File: src/rtl/axis_tx_fifo.sv
// AXI4-Stream master fed by a first-word-fall-through FIFO.
// TLAST is either taken from the producer or generated from a per-packet beat count.
module axis_tx_fifo #(
    parameter int DATA_WIDTH = 64,
    parameter int DEPTH      = 8,
    parameter int USER_WIDTH = 3,
    parameter int ID_WIDTH   = 2,
    parameter int DEST_WIDTH = 1,
    parameter int LEN_WIDTH  = 8
) (
    input  logic                      ACLK,
    input  logic                      ARESETn,
    input  logic                      in_valid,
    output logic                      in_ready,
    input  logic [DATA_WIDTH-1:0]     in_data,
    input  logic [DATA_WIDTH/8-1:0]   in_keep,
    input  logic                      in_last,
    input  logic [USER_WIDTH-1:0]     in_user,
    input  logic [ID_WIDTH-1:0]       in_id,
    input  logic [DEST_WIDTH-1:0]     in_dest,
    input  logic                      cfg_auto_last,
    input  logic [LEN_WIDTH-1:0]      cfg_pkt_len,
    input  logic                      TREADY,
    output logic                      TVALID,
    output logic [DATA_WIDTH-1:0]     TDATA,
    output logic [DATA_WIDTH/8-1:0]   TKEEP,
    output logic [DATA_WIDTH/8-1:0]   TSTRB,
    output logic                      TLAST,
    output logic [USER_WIDTH-1:0]     TUSER,
    output logic [ID_WIDTH-1:0]       TID,
    output logic [DEST_WIDTH-1:0]     TDEST,
    output logic [$clog2(DEPTH):0]    count,
    output logic                      pkt_done
);

    localparam int KW = DATA_WIDTH / 8;
    localparam int AW = $clog2(DEPTH);
    localparam int CW = AW + 1;
    localparam int EW = DATA_WIDTH + KW + USER_WIDTH + ID_WIDTH + DEST_WIDTH + 1;

    logic [EW-1:0]        mem [DEPTH];
    logic [AW-1:0]        wr_ptr;
    logic [AW-1:0]        rd_ptr;
    logic                 rdy_en;
    logic [LEN_WIDTH-1:0] bcnt;
    logic                 lat_auto;
    logic [LEN_WIDTH-1:0] lat_len;

    logic                 wr_en;
    logic                 rd_en;
    logic                 first_beat;
    logic                 eff_auto;
    logic [LEN_WIDTH-1:0] eff_len;
    logic [LEN_WIDTH-1:0] cfg_len_min1;
    logic                 last_bit;
    logic [EW-1:0]        head;

    logic [DATA_WIDTH-1:0] h_data;
    logic [KW-1:0]         h_keep;
    logic [USER_WIDTH-1:0] h_user;
    logic [ID_WIDTH-1:0]   h_id;
    logic [DEST_WIDTH-1:0] h_dest;
    logic                  h_last;

    // rdy_en keeps in_ready low while in reset, when count alone would report space
    assign in_ready = rdy_en && (count < CW'(DEPTH));
    assign TVALID   = (count != '0);
    assign wr_en    = in_valid && in_ready;
    assign rd_en    = TVALID && TREADY;

    // The first beat of a packet uses live config; later beats use the latched copy
    assign first_beat   = (bcnt == '0);
    assign cfg_len_min1 = (cfg_pkt_len == '0) ? LEN_WIDTH'(1) : cfg_pkt_len;
    assign eff_auto     = first_beat ? cfg_auto_last : lat_auto;
    assign eff_len      = first_beat ? cfg_len_min1 : lat_len;
    assign last_bit     = eff_auto ? (bcnt == eff_len - LEN_WIDTH'(1)) : in_last;

    always_ff @(posedge ACLK) begin
        if (wr_en) begin
            mem[wr_ptr] <= {in_data, in_keep, in_user, in_id, in_dest, last_bit};
        end
    end

    always_ff @(posedge ACLK or negedge ARESETn) begin
        if (!ARESETn) begin
            rdy_en   <= 1'b0;
            wr_ptr   <= '0;
            rd_ptr   <= '0;
            count    <= '0;
            bcnt     <= '0;
            lat_auto <= 1'b0;
            lat_len  <= LEN_WIDTH'(1);
            pkt_done <= 1'b0;
        end else begin
            rdy_en   <= 1'b1;
            pkt_done <= rd_en && TLAST;
            if (wr_en) begin
                wr_ptr <= wr_ptr + AW'(1);
                bcnt   <= last_bit ? '0 : bcnt + LEN_WIDTH'(1);
                if (first_beat) begin
                    lat_auto <= cfg_auto_last;
                    lat_len  <= cfg_len_min1;
                end
            end
            if (rd_en) begin
                rd_ptr <= rd_ptr + AW'(1);
            end
            if (wr_en && !rd_en) begin
                count <= count + CW'(1);
            end else if (rd_en && !wr_en) begin
                count <= count - CW'(1);
            end
        end
    end

    assign head = mem[rd_ptr];
    assign {h_data, h_keep, h_user, h_id, h_dest, h_last} = head;

    // Payload reads as zero whenever nothing valid is presented
    assign TDATA = TVALID ? h_data : '0;
    assign TKEEP = TVALID ? h_keep : '0;
    assign TSTRB = TKEEP;
    assign TLAST = TVALID ? h_last : 1'b0;
    assign TUSER = TVALID ? h_user : '0;
    assign TID   = TVALID ? h_id   : '0;
    assign TDEST = TVALID ? h_dest : '0;

endmodule

File: config.mk
export PLATFORM = ihp-sg13g2
export DESIGN_NAME = axis_tx_fifo
export DESIGN_NICKNAME = d
export VERILOG_FILES = /design/src/rtl/axis_tx_fifo.sv
export SDC_FILE = /design/constraint.sdc
export NUM_CORES = 1
export LEC_CHECK = 0
export BUFFER_PORTS_ARGS = -buffer_cell sg13g2_buf_2
export CORE_AREA = 25 25 400 403
export CTS_CLUSTER_SIZE = 5
export DETAILED_ROUTE_END_ITERATION = 16
export DIE_AREA = 0 0 425 428
export PLACE_DENSITY = 0.68
export REMOVE_ABC_BUFFERS = 1
export SETUP_SLACK_MARGIN = 0.02
export SYNTH_ARGS = -nofsm -noshare
export SYNTH_HDL_FRONTEND = slang
export SYNTH_SLANG_ARGS = --single-unit
File: constraint.sdc
create_clock -name ACLK -period 3.22 [get_ports ACLK]
set_input_delay 0.322 -clock ACLK [delete_from_list [all_inputs] [get_ports ACLK]]
set_output_delay 0.322 -clock ACLK [all_outputs]
set_load 0.005 [all_outputs]
# Yosys cells after proc, flatten, opt, wreduce, memory -nomap -nowiden

Memory sizes are Yosys's and may differ from the RTL's.
Cells that the tools add are included.

Register bits: 29
Bits in latches: 0
RAM bits: 632
Bits in read-only memories: 0
Input port bits: 92
Memories kept: 1

Add/subtract/negate cells: 6
Multipliers: 0
Div/mod/pow operators: 0
Magnitude comparators: 1
Equal/unequal tests: 1
Shift operators: 0
Muxes and demuxes: 15
Bitwise logic cells: 0
Reductions and logical operators: 12

Memories:

| name | depth | bits a word | rd ports | clocked after memory_dff | wr ports | RTL line | source |
|---|---|---|---|---|---|---|---|
| mem  | 8     | 79          | 1        | 0                        | 1        | 41       | `logic [EW-1:0] mem [DEPTH];` |

Operators with widths:

| cell                                                               | number |
|---|---|
| 64-bit 2-to-1 mux                                                  | 1 |
| 8-bit 2-to-1 mux                                                   | 4 |
| 8-bit logical NOT                                                  | 2 |
| 8-bit by 1-bit adder with 8-bit output, second input constant      | 1 |
| 8-bit == test                                                      | 1 |
| 4-bit 2-to-1 mux                                                   | 2 |
| 8-bit by 1-bit subtractor with 8-bit output, second input constant | 1 |
| 3-bit by 1-bit adder with 3-bit output, second input constant      | 2 |
| 1-bit logical AND                                                  | 6 |
| 1-bit 2-to-1 mux                                                   | 6 |
| 4-bit by 1-bit adder with 4-bit output, second input constant      | 1 |
| 4-bit < comparator, second input constant                          | 1 |
| 4-bit nonzero test                                                 | 1 |
| 4-bit by 1-bit subtractor with 4-bit output, second input constant | 1 |
| 3-bit 2-to-1 mux                                                   | 1 |
| 1-bit logical NOT                                                  | 2 |
| 2-bit 2-to-1 mux                                                   | 1 |
| 2-bit nonzero test                                                 | 1 |

# Depth between registers and ports, before layout

Gate-level depths: netlist of run 1.

Word-level depth: 7
Gate-level depth with buffers: 14
Mapped depth without buffers: 8

# Worst setup path before layout of run 1

OpenSTA, ideal clock, no wires.

Path kind: input port to flip-flop
Start point: input cfg_pkt_len[1]
End point: memory mem[0][0] (netlist bit)
Setup time: 0.123 ns
Data arrival time: 1.541 ns
Slack: 1.556 ns
Cell stages on the path: 13
Buffers on the path: 5
Path through: buf_8 -> nor4_1 -> or4_1 -> buf_2 -> nand3_1 -> o21ai_1 -> xnor2_1 -> o21ai_1 -> buf_2 -> and2_2 -> buf_8 -> buf_16 -> mux2_2

Word-level cells in the longest chain between the ends: 6

Ends and longest elaborated chain:

| element                                         | RTL line | source |
|---|---|---|
| start, declared                                 | 22       | `input logic [LEN_WIDTH-1:0] cfg_pkt_len,` |
| 8-bit logical NOT                               | 73       | `assign cfg_len_min1 = (cfg_pkt_len == '0) ? LEN_WIDTH'(1) : cfg_pkt_len;` |
| 8-bit 2-to-1 mux (*)                            | 73       |  |
| 8-bit 2-to-1 mux (*)                            | n/a      |  |
| 8-bit by 1-bit subtractor with 8-bit output (*) | 76       | `assign last_bit = eff_auto ? (bcnt == eff_len - LEN_WIDTH'(1)) : in_last;` |
| 8-bit == test (*)                               | 76       |  |
| 1-bit 2-to-1 mux (*)                            | 76       |  |
| end, declared                                   | 41       |  |

Mark *: on every way between the ends. The rest lies on a longest branch, timed or not.

# Worst setup path in the final report of run 1

Start point: register rd_ptr[0]
End point: output TDATA[12]

Word-level cells in the longest chain between the ends: 2

Ends and longest elaborated chain:

| element                | RTL line | source |
|---|---|---|
| start, declared        | 43       | `logic [AW-1:0] rd_ptr;` |
| start signal, assigned | 106      | `rd_ptr <= rd_ptr + AW'(1);` |
| memory read 8 x 79 bit | n/a      |  |
| 64-bit 2-to-1 mux      | 120      | `assign TDATA = TVALID ? h_data : '0;` |
| end, declared          | 25       | `output logic [DATA_WIDTH-1:0] TDATA,` |

No other way between the ends.

==> results of run 1 <==
synthesized netlist by cell type, drive strengths merged:
cell type    n  area (um^2)
dfrbpq     661        32400
mux2       644        11700
buf        258         2130
mux4       158         6020
nand2       98          715
a21oi       91          826
nand2b      85          771
xnor2       12          174
nor2        10         72.6
and2         9         83.5
nand3        9         81.6
o21ai        9         81.6
inv          8         43.5
nor3         8         72.6
a21o         7         88.9
nor4         6         87.1
nand3b       5         63.5
nor2b        5         45.4
or4          5         72.6
xor2         5         72.6
a22oi        4         43.4
nand4        4         43.5
a221oi       3         43.5
or2          3         27.2
or3          2         25.4
and3         1         12.7
and4         1         14.5
tiehi        1         7.26
metrics by stage:
stage          hold WS, ns  utilization [%]
2_1_floorplan        0.297                -
3_3_place_gp         0.308             44.0
3_5_place_dp         0.310             44.0
4_1_cts             0.0447             50.1
5_1_grt             0.0463             50.1
6_report            0.0975             50.1
cells in the final DEF, fill, tap and decap left out, types with 8 or more instances in the layout:
cell type	instances
tiehi	633
and2_1	8
nand2b_1	85
buf_2	210
xnor2_1	12
nor3_1	8
nor2_1	10
buf_1	199
mux4_1	158
inv_1	9
nand3_1	9
mux2_1	639
a21oi_1	91
buf_16	187
nand2_1	97
o21ai_1	9
dfrbpq_1	661
path summary, 6_finish.rpt:
| kind | endpoint | slack, ns |
|---|---|---|
| worst min register to register | mem[6][28] | 0.31 |
| worst max-delay path | TDATA[12] | 0.88 |
| min in group ACLK | pkt_done | 0.12 |
| worst min-delay path | lat_auto | 0.1 |
| max in group asynchronous | wr_ptr[2] | 2.30 |
| worst max register to register | mem[3][50] | 0.90 |
layout make-up:
type | instances | area [um^2]
fill | 7275 | 69900
sequential | 661 | 32400
multi-input combinational | 1184 | 21200
clock buffer | 188 | 8510
tie | 633 | 4590
timing repair buffer | 414 | 3440
inverter | 8 | 43.5
clock inverter | 1 | 5.44
power by group:
part	internal [uW]	total (uW)	switching (uW)
clock	8440	11600	3170
sequential	16600	18000	1460
combinational	5740	9370	3630
total	30800	39000	8260
registers in the layout (all words and copies together) (netlist names):
name      count
wr_ptr        3
rdy_en        1
count         4
lat_len       8
lat_auto      1
bcnt          8
mem         632
rd_ptr        3
pkt_done      1
layer usage:
| layer | part of all wire, % | vias to the layer above | routed length [um] |
|---|---|---|---|
| Metal1 | - | 9612 | - |
| Metal2 | 53 | 8386 | 55300 |
| Metal3 | 46 | 140 | 48700 |
| Metal4 | 0.98 | 2 | 1030 |
| Metal5 | 0.013 | - | 14 |
cells by family (layout without fill, tap and decap cells):
| logic type | Yosys count | after routing | share of synthesized area [%] |
|---|---|---|---|
| mux | 802 | 802 | 31.8 |
| flops | 661 | 661 | 58.0 |
| buf+inv | 266 | 611 | 3.89 |
| simple gates | 251 | 251 | 3.92 |
| compound gates | 114 | 114 | 1.94 |
| xor+xnor | 17 | 17 | 0.442 |
| other cells | 1 | 633 | 0.0130 |
==> flow_summary.yaml, run 1 <==
detailed_routing:
  dr.pass1.iters: 4
  wl_per_cell_um: 34.0
  wirelength_um: 105000
  drt_first_iter_violations: 847
  drtAntennaViolNets: 0
  via_count: 18140
  via_per_inst: 5.87
  drc_errors: 0
setup_path:
  cpMaxStageDelayCell: "buf_1"
  r2r-start: "count[3]"
  path_buf_inv: 3
  worst_ep_arrival_time_ns: 2.02
  worstPathMaxFanout: 8
  crit_path_frequent_cell: "buf_1"
  critPathMaxStageDelay_ns: 0.41
  path_depth: 6
  cp-startpoint: "rd_ptr[0]"
  critPathCaptureType: "output pin"
  critPathRequiredTime_ns: 2.90
  r2r_cells: 8
  startpoint_type: "flip-flop"
  crit_type: "flip-flop to output pin"
  path_cells: "buf_1 > buf_1 > mux4_1 > nand2b_1 > a21oi_1 > buf_2"
  crit_family: "buffers and inverters"
global_route:
  grt_overflow_total: 0
  antenna_found_initial: 1
  busiest_layer: "Metal2"
  use_metal3_pct: 12.7
  grt_max_degree: 17
  grt_pass1_vias: 20666
  metal2_usage_pct: 17.5
  use_metal4_pct: 0
  grt_pass1_wl_um: 159000
  track_usage_pct: 7.44
clock_network:
  cts_buffers: 182
  postCtsHoldBufs: 0
  clk_pin_slew_ns: 0.02
  cts.sinks: 661
  cts_resized: 0
  tritoncts: "done"
  cts_setup_buffers: 0
  insertion_delay_ns: 0.41
  cts_root_buffer: "buf_16"
  cts_buffer_depth: 4
  htreeDepth: 5
placement:
  dp_cells: 2900
  post-place-ws_ns: 0.872
  postPlaceCellArea_um2: 61700
  dp_hpwl_um: 77700
  port-buffer-count: 185
  place_congestion: 0.502
synthesis:
  netlist_area_um2: 55800
  yosysSeqAreaShare_pct: 58.0
  yosysWarnings: 1
  avgSynthCellArea_um2: 26.4
  ys_seq_elements: 661
  yosysUniqueCellTypes: 36
  synthCells: 2112
pwr:
  p_per_area_nw_per_um2: 556
  vdd_drop_max_v: 0.00741
  p_leak_uw: 4.96
  power_uw: 39000
timing:
  period_share_pct: 72.7
  drv_fanout: 1
  skew_ns: 0.0251
  setup_viol: 0
  slew_headroom_pct: 74.0
  drv_slew: 0
  rsz0062_at_grt: "false"
  fmax_mhz: 427
  post-route-min-period_ns: 2.34
  hold_violations: 0
  tns_ns: 0
  fin_ws_ns: 0.879
  tightest_slew_ns: 0.651
layout:
  final_nets: 3176
  finalInstanceArea_um2: 70200
  syn2layout_area_growth_pct: 25.8
  layout-drive-gt1-share_pct: 13.3
  diodes: 0
  final_cells: 3089
floorplan:
  die_x_um: 425
  n_tap_cell: 0
  core_area_um2: 140000
  dieArea_um2: 182000
  start_util_pct: 39.8
  die_height_um: 428
  ioPinCount: 186
  rows: 99
hold_path:
  min_path_type: "input pin to asynchronous set/reset pin"
job:
  maxCapViolCount: 0
outcome:
  status: "complete, but fails checks"
  violations: "fanout limit"
Power figures use the tool's default switching activity.
==> run 2: changes to the inputs <==
ABC_AREA = 1   (was default)
CORE_AREA = 25 25 401 404   (was 25 25 400 403)
DIE_AREA = 0 0 426 429   (was 0 0 425 428)
PLACE_DENSITY = 0.7   (was 0.68)
clock period = 2.1 ns   (was 3.22 ns; I/O delays follow)
==> run 2 against run 1 <==
Compared with the run above: the run still ends with fanout limit unresolved; setup slack worse by 0.70 ns; hold slack lost 0.0081 ns; sequential share of layout area shrank 1.4 points; power increased by 48%; cell count up 49%; area after synthesis increased by 0.40%; via count rose by 43%; critical path type unchanged; highest routed layer unchanged.
==> flow_summary.yaml, run 2 <==
outcome:
  status: "complete, but fails checks"
  violations: "fanout limit"
timing:
  post-route-min-period_ns: 1.92
  whs_ns: 0.0894
  hold_violations: 0
  drv_fanout: 1
  fmax_mhz: 520
  tightest_slew_ns: 0.528
  tns_ns: 0
  skew_ns: 0.0132
  slew_headroom_pct: 79.0
  setup_viol: 0
  drv_slew: 0
  rsz0062_at_grt: "false"
  period_share_pct: 91.6
detailed_routing:
  wl_per_cell_um: 26.0
  drc_errors: 0
  drt_first_iter_violations: 1294
  wirelength_um: 120000
  drtAntennaViolNets: 0
  via_per_inst: 5.62
  via_count: 25893
  dr.pass1.iters: 5
layout:
  layout-drive-gt1-share_pct: 11.2
  finalInstanceArea_um2: 72300
  final_nets: 4694
  final_common_cell: "nand2_1"
  top_register: "mem"
  syn2layout_area_growth_pct: 29.2
  layout_common_cells: "743 x nand2_1, 660 x dfrbpq_1, 633 x o21ai_1, 633 x tiehi, 352 x buf_1"
  reg.largest.list: "mem: 632 flops, bcnt: 8 flops, lat_len: 8 flops"
  nFillCells: 7818
  diodes: 0
  largest_reg_flops: 632
clock_network:
  htreeDepth: 5
  cts_root_buffer: "buf_16"
  insertion_delay_ns: 0.40
  tritoncts: "done"
  cts_buffers: 182
  clk_pin_slew_ns: 0.02
  cts_buffer_depth: 4
  cts.sinks: 661
global_route:
  track_usage_pct: 8.32
  grt_overflow_total: 0
  antenna_found_initial: 0
  grt_max_degree: 17
  grt_pass1_vias: 26508
  grt_pass1_wl_um: 183000
synthesis:
  synth_comb_area_leader: "simple AND/OR/NAND/NOR gates"
  ys_seq_elements: 661
  synthCells: 3426
  muxShareOfSynthArea_pct: 0.0324
  yosysTopAreaCell: "dfrbpq_1"
  synthTopCellsByCount: "743 x nand2_1, 661 x dfrbpq_1, 633 x o21ai_1"
  synth_most_common_cell: "nand2_1"
  synth_top_area_share_pct: 57.8
  synth_flop_cell: "dfrbpq_1"
  synth-xor-area-share_pct: 0.596
  yosysSeqAreaShare_pct: 57.8
  yosysWarnings: 1
  yosysUniqueCellTypes: 31
  synth-simple-area-share_pct: 23.0
  synth_area_leaders: "dfrbpq_1 58%, o21ai_1 10%, nand2_1 9.6%"
  synth_compound_area_share_pct: 13.6
  netlist_area_um2: 56000
  avgSynthCellArea_um2: 16.4
setup_path:
  reg2reg_to: "mem[6][0]"
  worst_ep_arrival_time_ns: 1.71
  startpoint_type: "flip-flop"
  crit_type: "flip-flop to output pin"
  r2r_slack_ns: 0.20
  r2r-start: "bcnt[7]"
  r2r_cells: 18
  critPathCaptureType: "output pin"
  worstPathMaxFanout: 8
  critPathRequiredTime_ns: 1.89
floorplan:
  n_tap_cell: 0
  die_x_um: 426
  dieArea_um2: 183000
  start_util_pct: 39.9
  ioPinCount: 186
  rows: 99
  core_area_um2: 140000
  die_height_um: 429
placement:
  postPlaceCellArea_um2: 63600
  place_congestion: 0.500
  dp_hpwl_um: 88500
  port-buffer-count: 185
job:
  maxCapViolCount: 0
hold_path:
  holdPathStages: 3
  min_to: "lat_len[4]"
  min_path_type: "input pin to flip-flop"
  min_from: "cfg_pkt_len[4]"
pwr:
  vdd_drop_max_v: 0.0388
  p_per_area_nw_per_um2: 796
  p_leak_uw: 4.75
run 2: changes by cell type after synthesis, moves of 77 or more:
cell      previous run  this run
and3_1               1        78
mux2_1             639         1
mux4_1             158         0
nand2b_1            85       323
a22oi_1              4        93
inv_1                8       105
o21ai_1              9       633
nand2_1             97       743
nand3_1              9       323
run 2: power by group:
part	switching [uW]	internal, uW
combinational	7650	5970
clock	4930	13000
sequential	1750	24300
run 2: how the worst max path moves through the flow:
stage / slack, ns / endpoint / start
after floorplan: -3.47 / TKEEP[5] / rd_ptr[1]
after global routing: 0.002 / mem[3][0] / bcnt[7]
after global placement: 0.16 / mem[7][0] / bcnt[2]
after CTS: 0.005 / TDATA[34] / rd_ptr[1]
after detailed placement: 0.1 / mem[3][0] / bcnt[7]
final: 0.18 / TDATA[25] / rd_ptr[2]
run 2: critical path, cell delays in order (launching register included):
cell and delay (ns):
dfrbpq_1 0.28, buf_4 0.17, buf_2 0.17, buf_1 0.16
buf_1 0.19, a21oi_1 0.07, nand3_1 0.05, and3_1 0.14
buf_2 0.09
run 2: logic make-up (layout without fill, tap and decap cells):
group | after synthesis | after routing
multiplexers | 1 | 1
AND/OR/NAND/NOR | 1536 | 1536
flip-flops | 661 | 661
buffers and inverters | 391 | 940
XOR/XNOR | 23 | 23
AO/OA/AOI/OAI | 813 | 813
other | 1 | 633
run 2: repair_timing:
action	CTS	global route
setup buffers	0	6
gates resized for setup	21	26
setup endpoints to repair	80	93
hold buffers	2	0
endpoints found under the hold margin	3	0
pin swaps	0	3
run 2: routing by layer:
metal / part of all wire, % / up-vias / routed length [um] / GRT usage, %
Metal5: 0.042 / - / 50 / 0
Metal4: 2.1 / 2 / 2490 / 0.0228
Metal3: 46 / 444 / 54800 / 14.1
Metal2: 52 / 11715 / 62500 / 19.7
Metal1: - / 13732 / - / -
run 2: cell type report:
| type | instances | area, um^2 | area share, % |
|---|---|---|---|
| clock buffer | 188 | 8510 | 11.8 |
| clock inverter | 1 | 5.44 | 0.00752 |
| inverter | 105 | 586 | 0.810 |
| multi-input combinational | 2373 | 20800 | 28.8 |
| sequential | 661 | 32400 | 44.8 |
| tie | 633 | 4590 | 6.35 |
| timing repair buffer | 646 | 5450 | 7.53 |
run 2: stage by stage:
stage | std cells | setup WS (ns) | total power (uW) | utilization [%]
floorplan | 3772 | -3.47 | 34700 | -
global placement | 4410 | 0.156 | 39200 | 45.3
detailed placement | 4410 | 0.0952 | 39600 | 45.3
CTS | 4601 | 0.00454 | 57800 | 51.4
global route | 4607 | 0.00156 | 60400 | 51.5
finish | 4607 | 0.175 | 57600 | 51.5
==> run 3: changes to the inputs <==
CORE_AREA = 25 25 379 382   (was 25 25 401 404)
DIE_AREA = 0 0 404 407   (was 0 0 426 429)
PLACE_DENSITY = 0.74   (was 0.7)
clock period = 2.5 ns   (was 2.1 ns; I/O delays follow)
==> run 3 against run 2 <==
Compared with the run above: the flow still finishes with violations (fanout limit); core utilization rose by 5.9 points; first-iteration DRC count rose by 3.1%; power fell by 16%; cell count fell by 0.59%; largest power group unchanged; highest routed layer unchanged.
==> flow_summary.yaml, run 3 (synthesis results as in run 2) <==
floorplan:
  core_area_um2: 126000
  dieArea_um2: 164000
  die_height_um: 407
  start_util_pct: 44.6
  die_x_um: 404
  rows: 94
  ioPinCount: 186
  n_tap_cell: 0
global_route:
  grt_pass1_wl_um: 181000
  grt_pass1_vias: 26393
  grt_max_degree: 17
  track_usage_pct: 9.08
  antenna_found_initial: 0
  grt_overflow_total: 0
layout:
  top_register: "mem"
  reg.largest.list: "mem: 632 flops, bcnt: 8 flops, lat_len: 8 flops"
  nFillCells: 6585
  final_cells: 4580
  final_nets: 4667
  diodes: 0
  syn2layout_area_growth_pct: 28.5
  final_common_cell: "nand2_1"
  layout-drive-gt1-share_pct: 10.1
  layout_common_cells: "743 x nand2_1, 661 x dfrbpq_1, 633 x o21ai_1, 633 x tiehi, 375 x buf_1"
  largest_reg_flops: 632
detailed_routing:
  drt_first_iter_violations: 1334
  via_per_inst: 5.66
  drtAntennaViolNets: 0
  wirelength_um: 117000
  wl_per_cell_um: 25.5
  drc_errors: 0
  via_count: 25932
  dr.pass1.iters: 5
pwr:
  p_clk_share_pct: 31.1
  p_leak_uw: 3.85
  vdd_drop_max_v: 0.0179
  p_per_area_nw_per_um2: 669
  power_uw: 48200
  power_frac_seq_pct: 45.4
  netSwitchingFraction_pct: 24.8
  power_switching_uw: 12000
  p_int_uw: 36200
  comb_power_share_pct: 23.5
timing:
  rsz0062_at_grt: "false"
  drv_slew: 0
  slew_headroom_pct: 78.6
  skew_ns: 0.0121
  drv_fanout: 1
  post-route-min-period_ns: 2.28
  tightest_slew_ns: 0.536
  setup_viol: 0
  period_share_pct: 91.4
  hold_violations: 0
  fmax_mhz: 438
setup_path:
  cpMaxStageDelayCell: "dfrbpq_1"
  crit_type: "flip-flop to output pin"
  path_cells: "buf_2 > nor2_2 > buf_8 > buf_8 > buf_1 > buf_1 > a22oi_1 > nand3_1 > and3_1 > buf_2"
  startpoint_type: "flip-flop"
  r2r_cells: 16
  critPathMaxStageDelay_ns: 0.23
  critPathRequiredTime_ns: 2.25
  critPathCapture: "TDATA[60]"
  r2r-start: "bcnt[7]"
  cp-startpoint: "rd_ptr[0]"
  r2r_slack_ns: 0.31
  worst_ep_arrival_time_ns: 2.03
  worstPathMaxFanout: 8
  reg2reg_to: "mem[4][0]"
  critPathCaptureType: "output pin"
clock_network:
  clk_pin_slew_ns: 0.02
  cts_root_buffer: "buf_16"
  cts_buffer_depth: 4
  cts.sinks: 661
  cts_setup_buffers: 0
  insertion_delay_ns: 0.40
  cts_buffers: 182
  htreeDepth: 5
  tritoncts: "done"
outcome:
  status: "complete, but fails checks"
  violations: "fanout limit"
placement:
  dp_hpwl_um: 85400
  port-buffer-count: 185
  place_congestion: 0.503
  dp_cells: 4390
job:
  maxCapViolCount: 0
hold_path:
  min_path_type: "input pin to asynchronous set/reset pin"
==> run 3: changes by cell type in the layout (fill, tap and decap cells not counted), moves of 2 or more <==
cell / change
buf_4: -12
inv_4: -2
buf_8: +3
buf_2: -40
buf_1: +23
inv_1: +2
==> run 3: critical path, delay by kind of cell (launching register included) <==
family                 cells  cell delay [ns]
AND/OR/NAND/NOR            3             0.42
buffers and inverters      6             0.90
AO/OA/AOI/OAI              1             0.10
flip-flops                 1             0.23
==> run 3: worst min path at each step <==
stage,end,depth (start not counted)
2_1_floorplan,mem[0][10],2
3_3_place_gp,mem[4][39],2
3_5_place_dp,mem[1][38],2
4_1_cts,lat_auto,1
5_1_grt,lat_auto,1
6_report,lat_auto,1
==> run 3: power groups by stage <==
stage	logic, uW	registers (uW)	clock network, uW
global route	12800	22200	15500
detailed placement	11300	21900	0
finish	11300	21900	15000
CTS	11400	21900	15000
global placement	11000	21900	0
floorplan	7470	21700	0
==> run 3: metal layers <==
metal | wire length (um) | part of all wire (%) | track usage [%] | vias up
Metal5 | 50 | 0.043 | 0 | -
Metal4 | 3110 | 2.7 | 0.147 | 9
Metal3 | 52900 | 45 | 15.1 | 477
Metal2 | 60700 | 52 | 21.8 | 11762
Metal1 | - | - | - | 13684
==> run 3: through the flow <==
step	setup WS, ns	area [um^2]	hold WS, ns	TNS [ns]	utilization [%]
4_1_cts	0.0495	72000	0.00267	0	57.4
3_3_place_gp	0.413	63500	0.273	0	50.6
3_5_place_dp	0.360	63500	0.279	0	50.6
2_1_floorplan	-3.11	58400	0.266	-894.77	-
6_report	0.215	72000	0.0618	0	57.4
5_1_grt	0.0286	72000	0.0119	0	57.4
==> run 3: area by class of cell <==
class	count	area, um^2	share of cell area [%]
inverter	105	575	0.799
tie	633	4590	6.38
clock buffer	188	8510	11.8
multi-input combinational	2373	20800	28.9
sequential	661	32400	45.0
timing repair buffer	619	5130	7.13
clock inverter	1	5.44	0.00756
==> run 3: what timing repair did <==
item                                   CTS  global route
hold buffers                             1             0
endpoints found under the hold margin    1             0
pin swaps                                0             0
cloned                                   0             0
resized for setup                        1             7
setup endpoints to repair               12            20
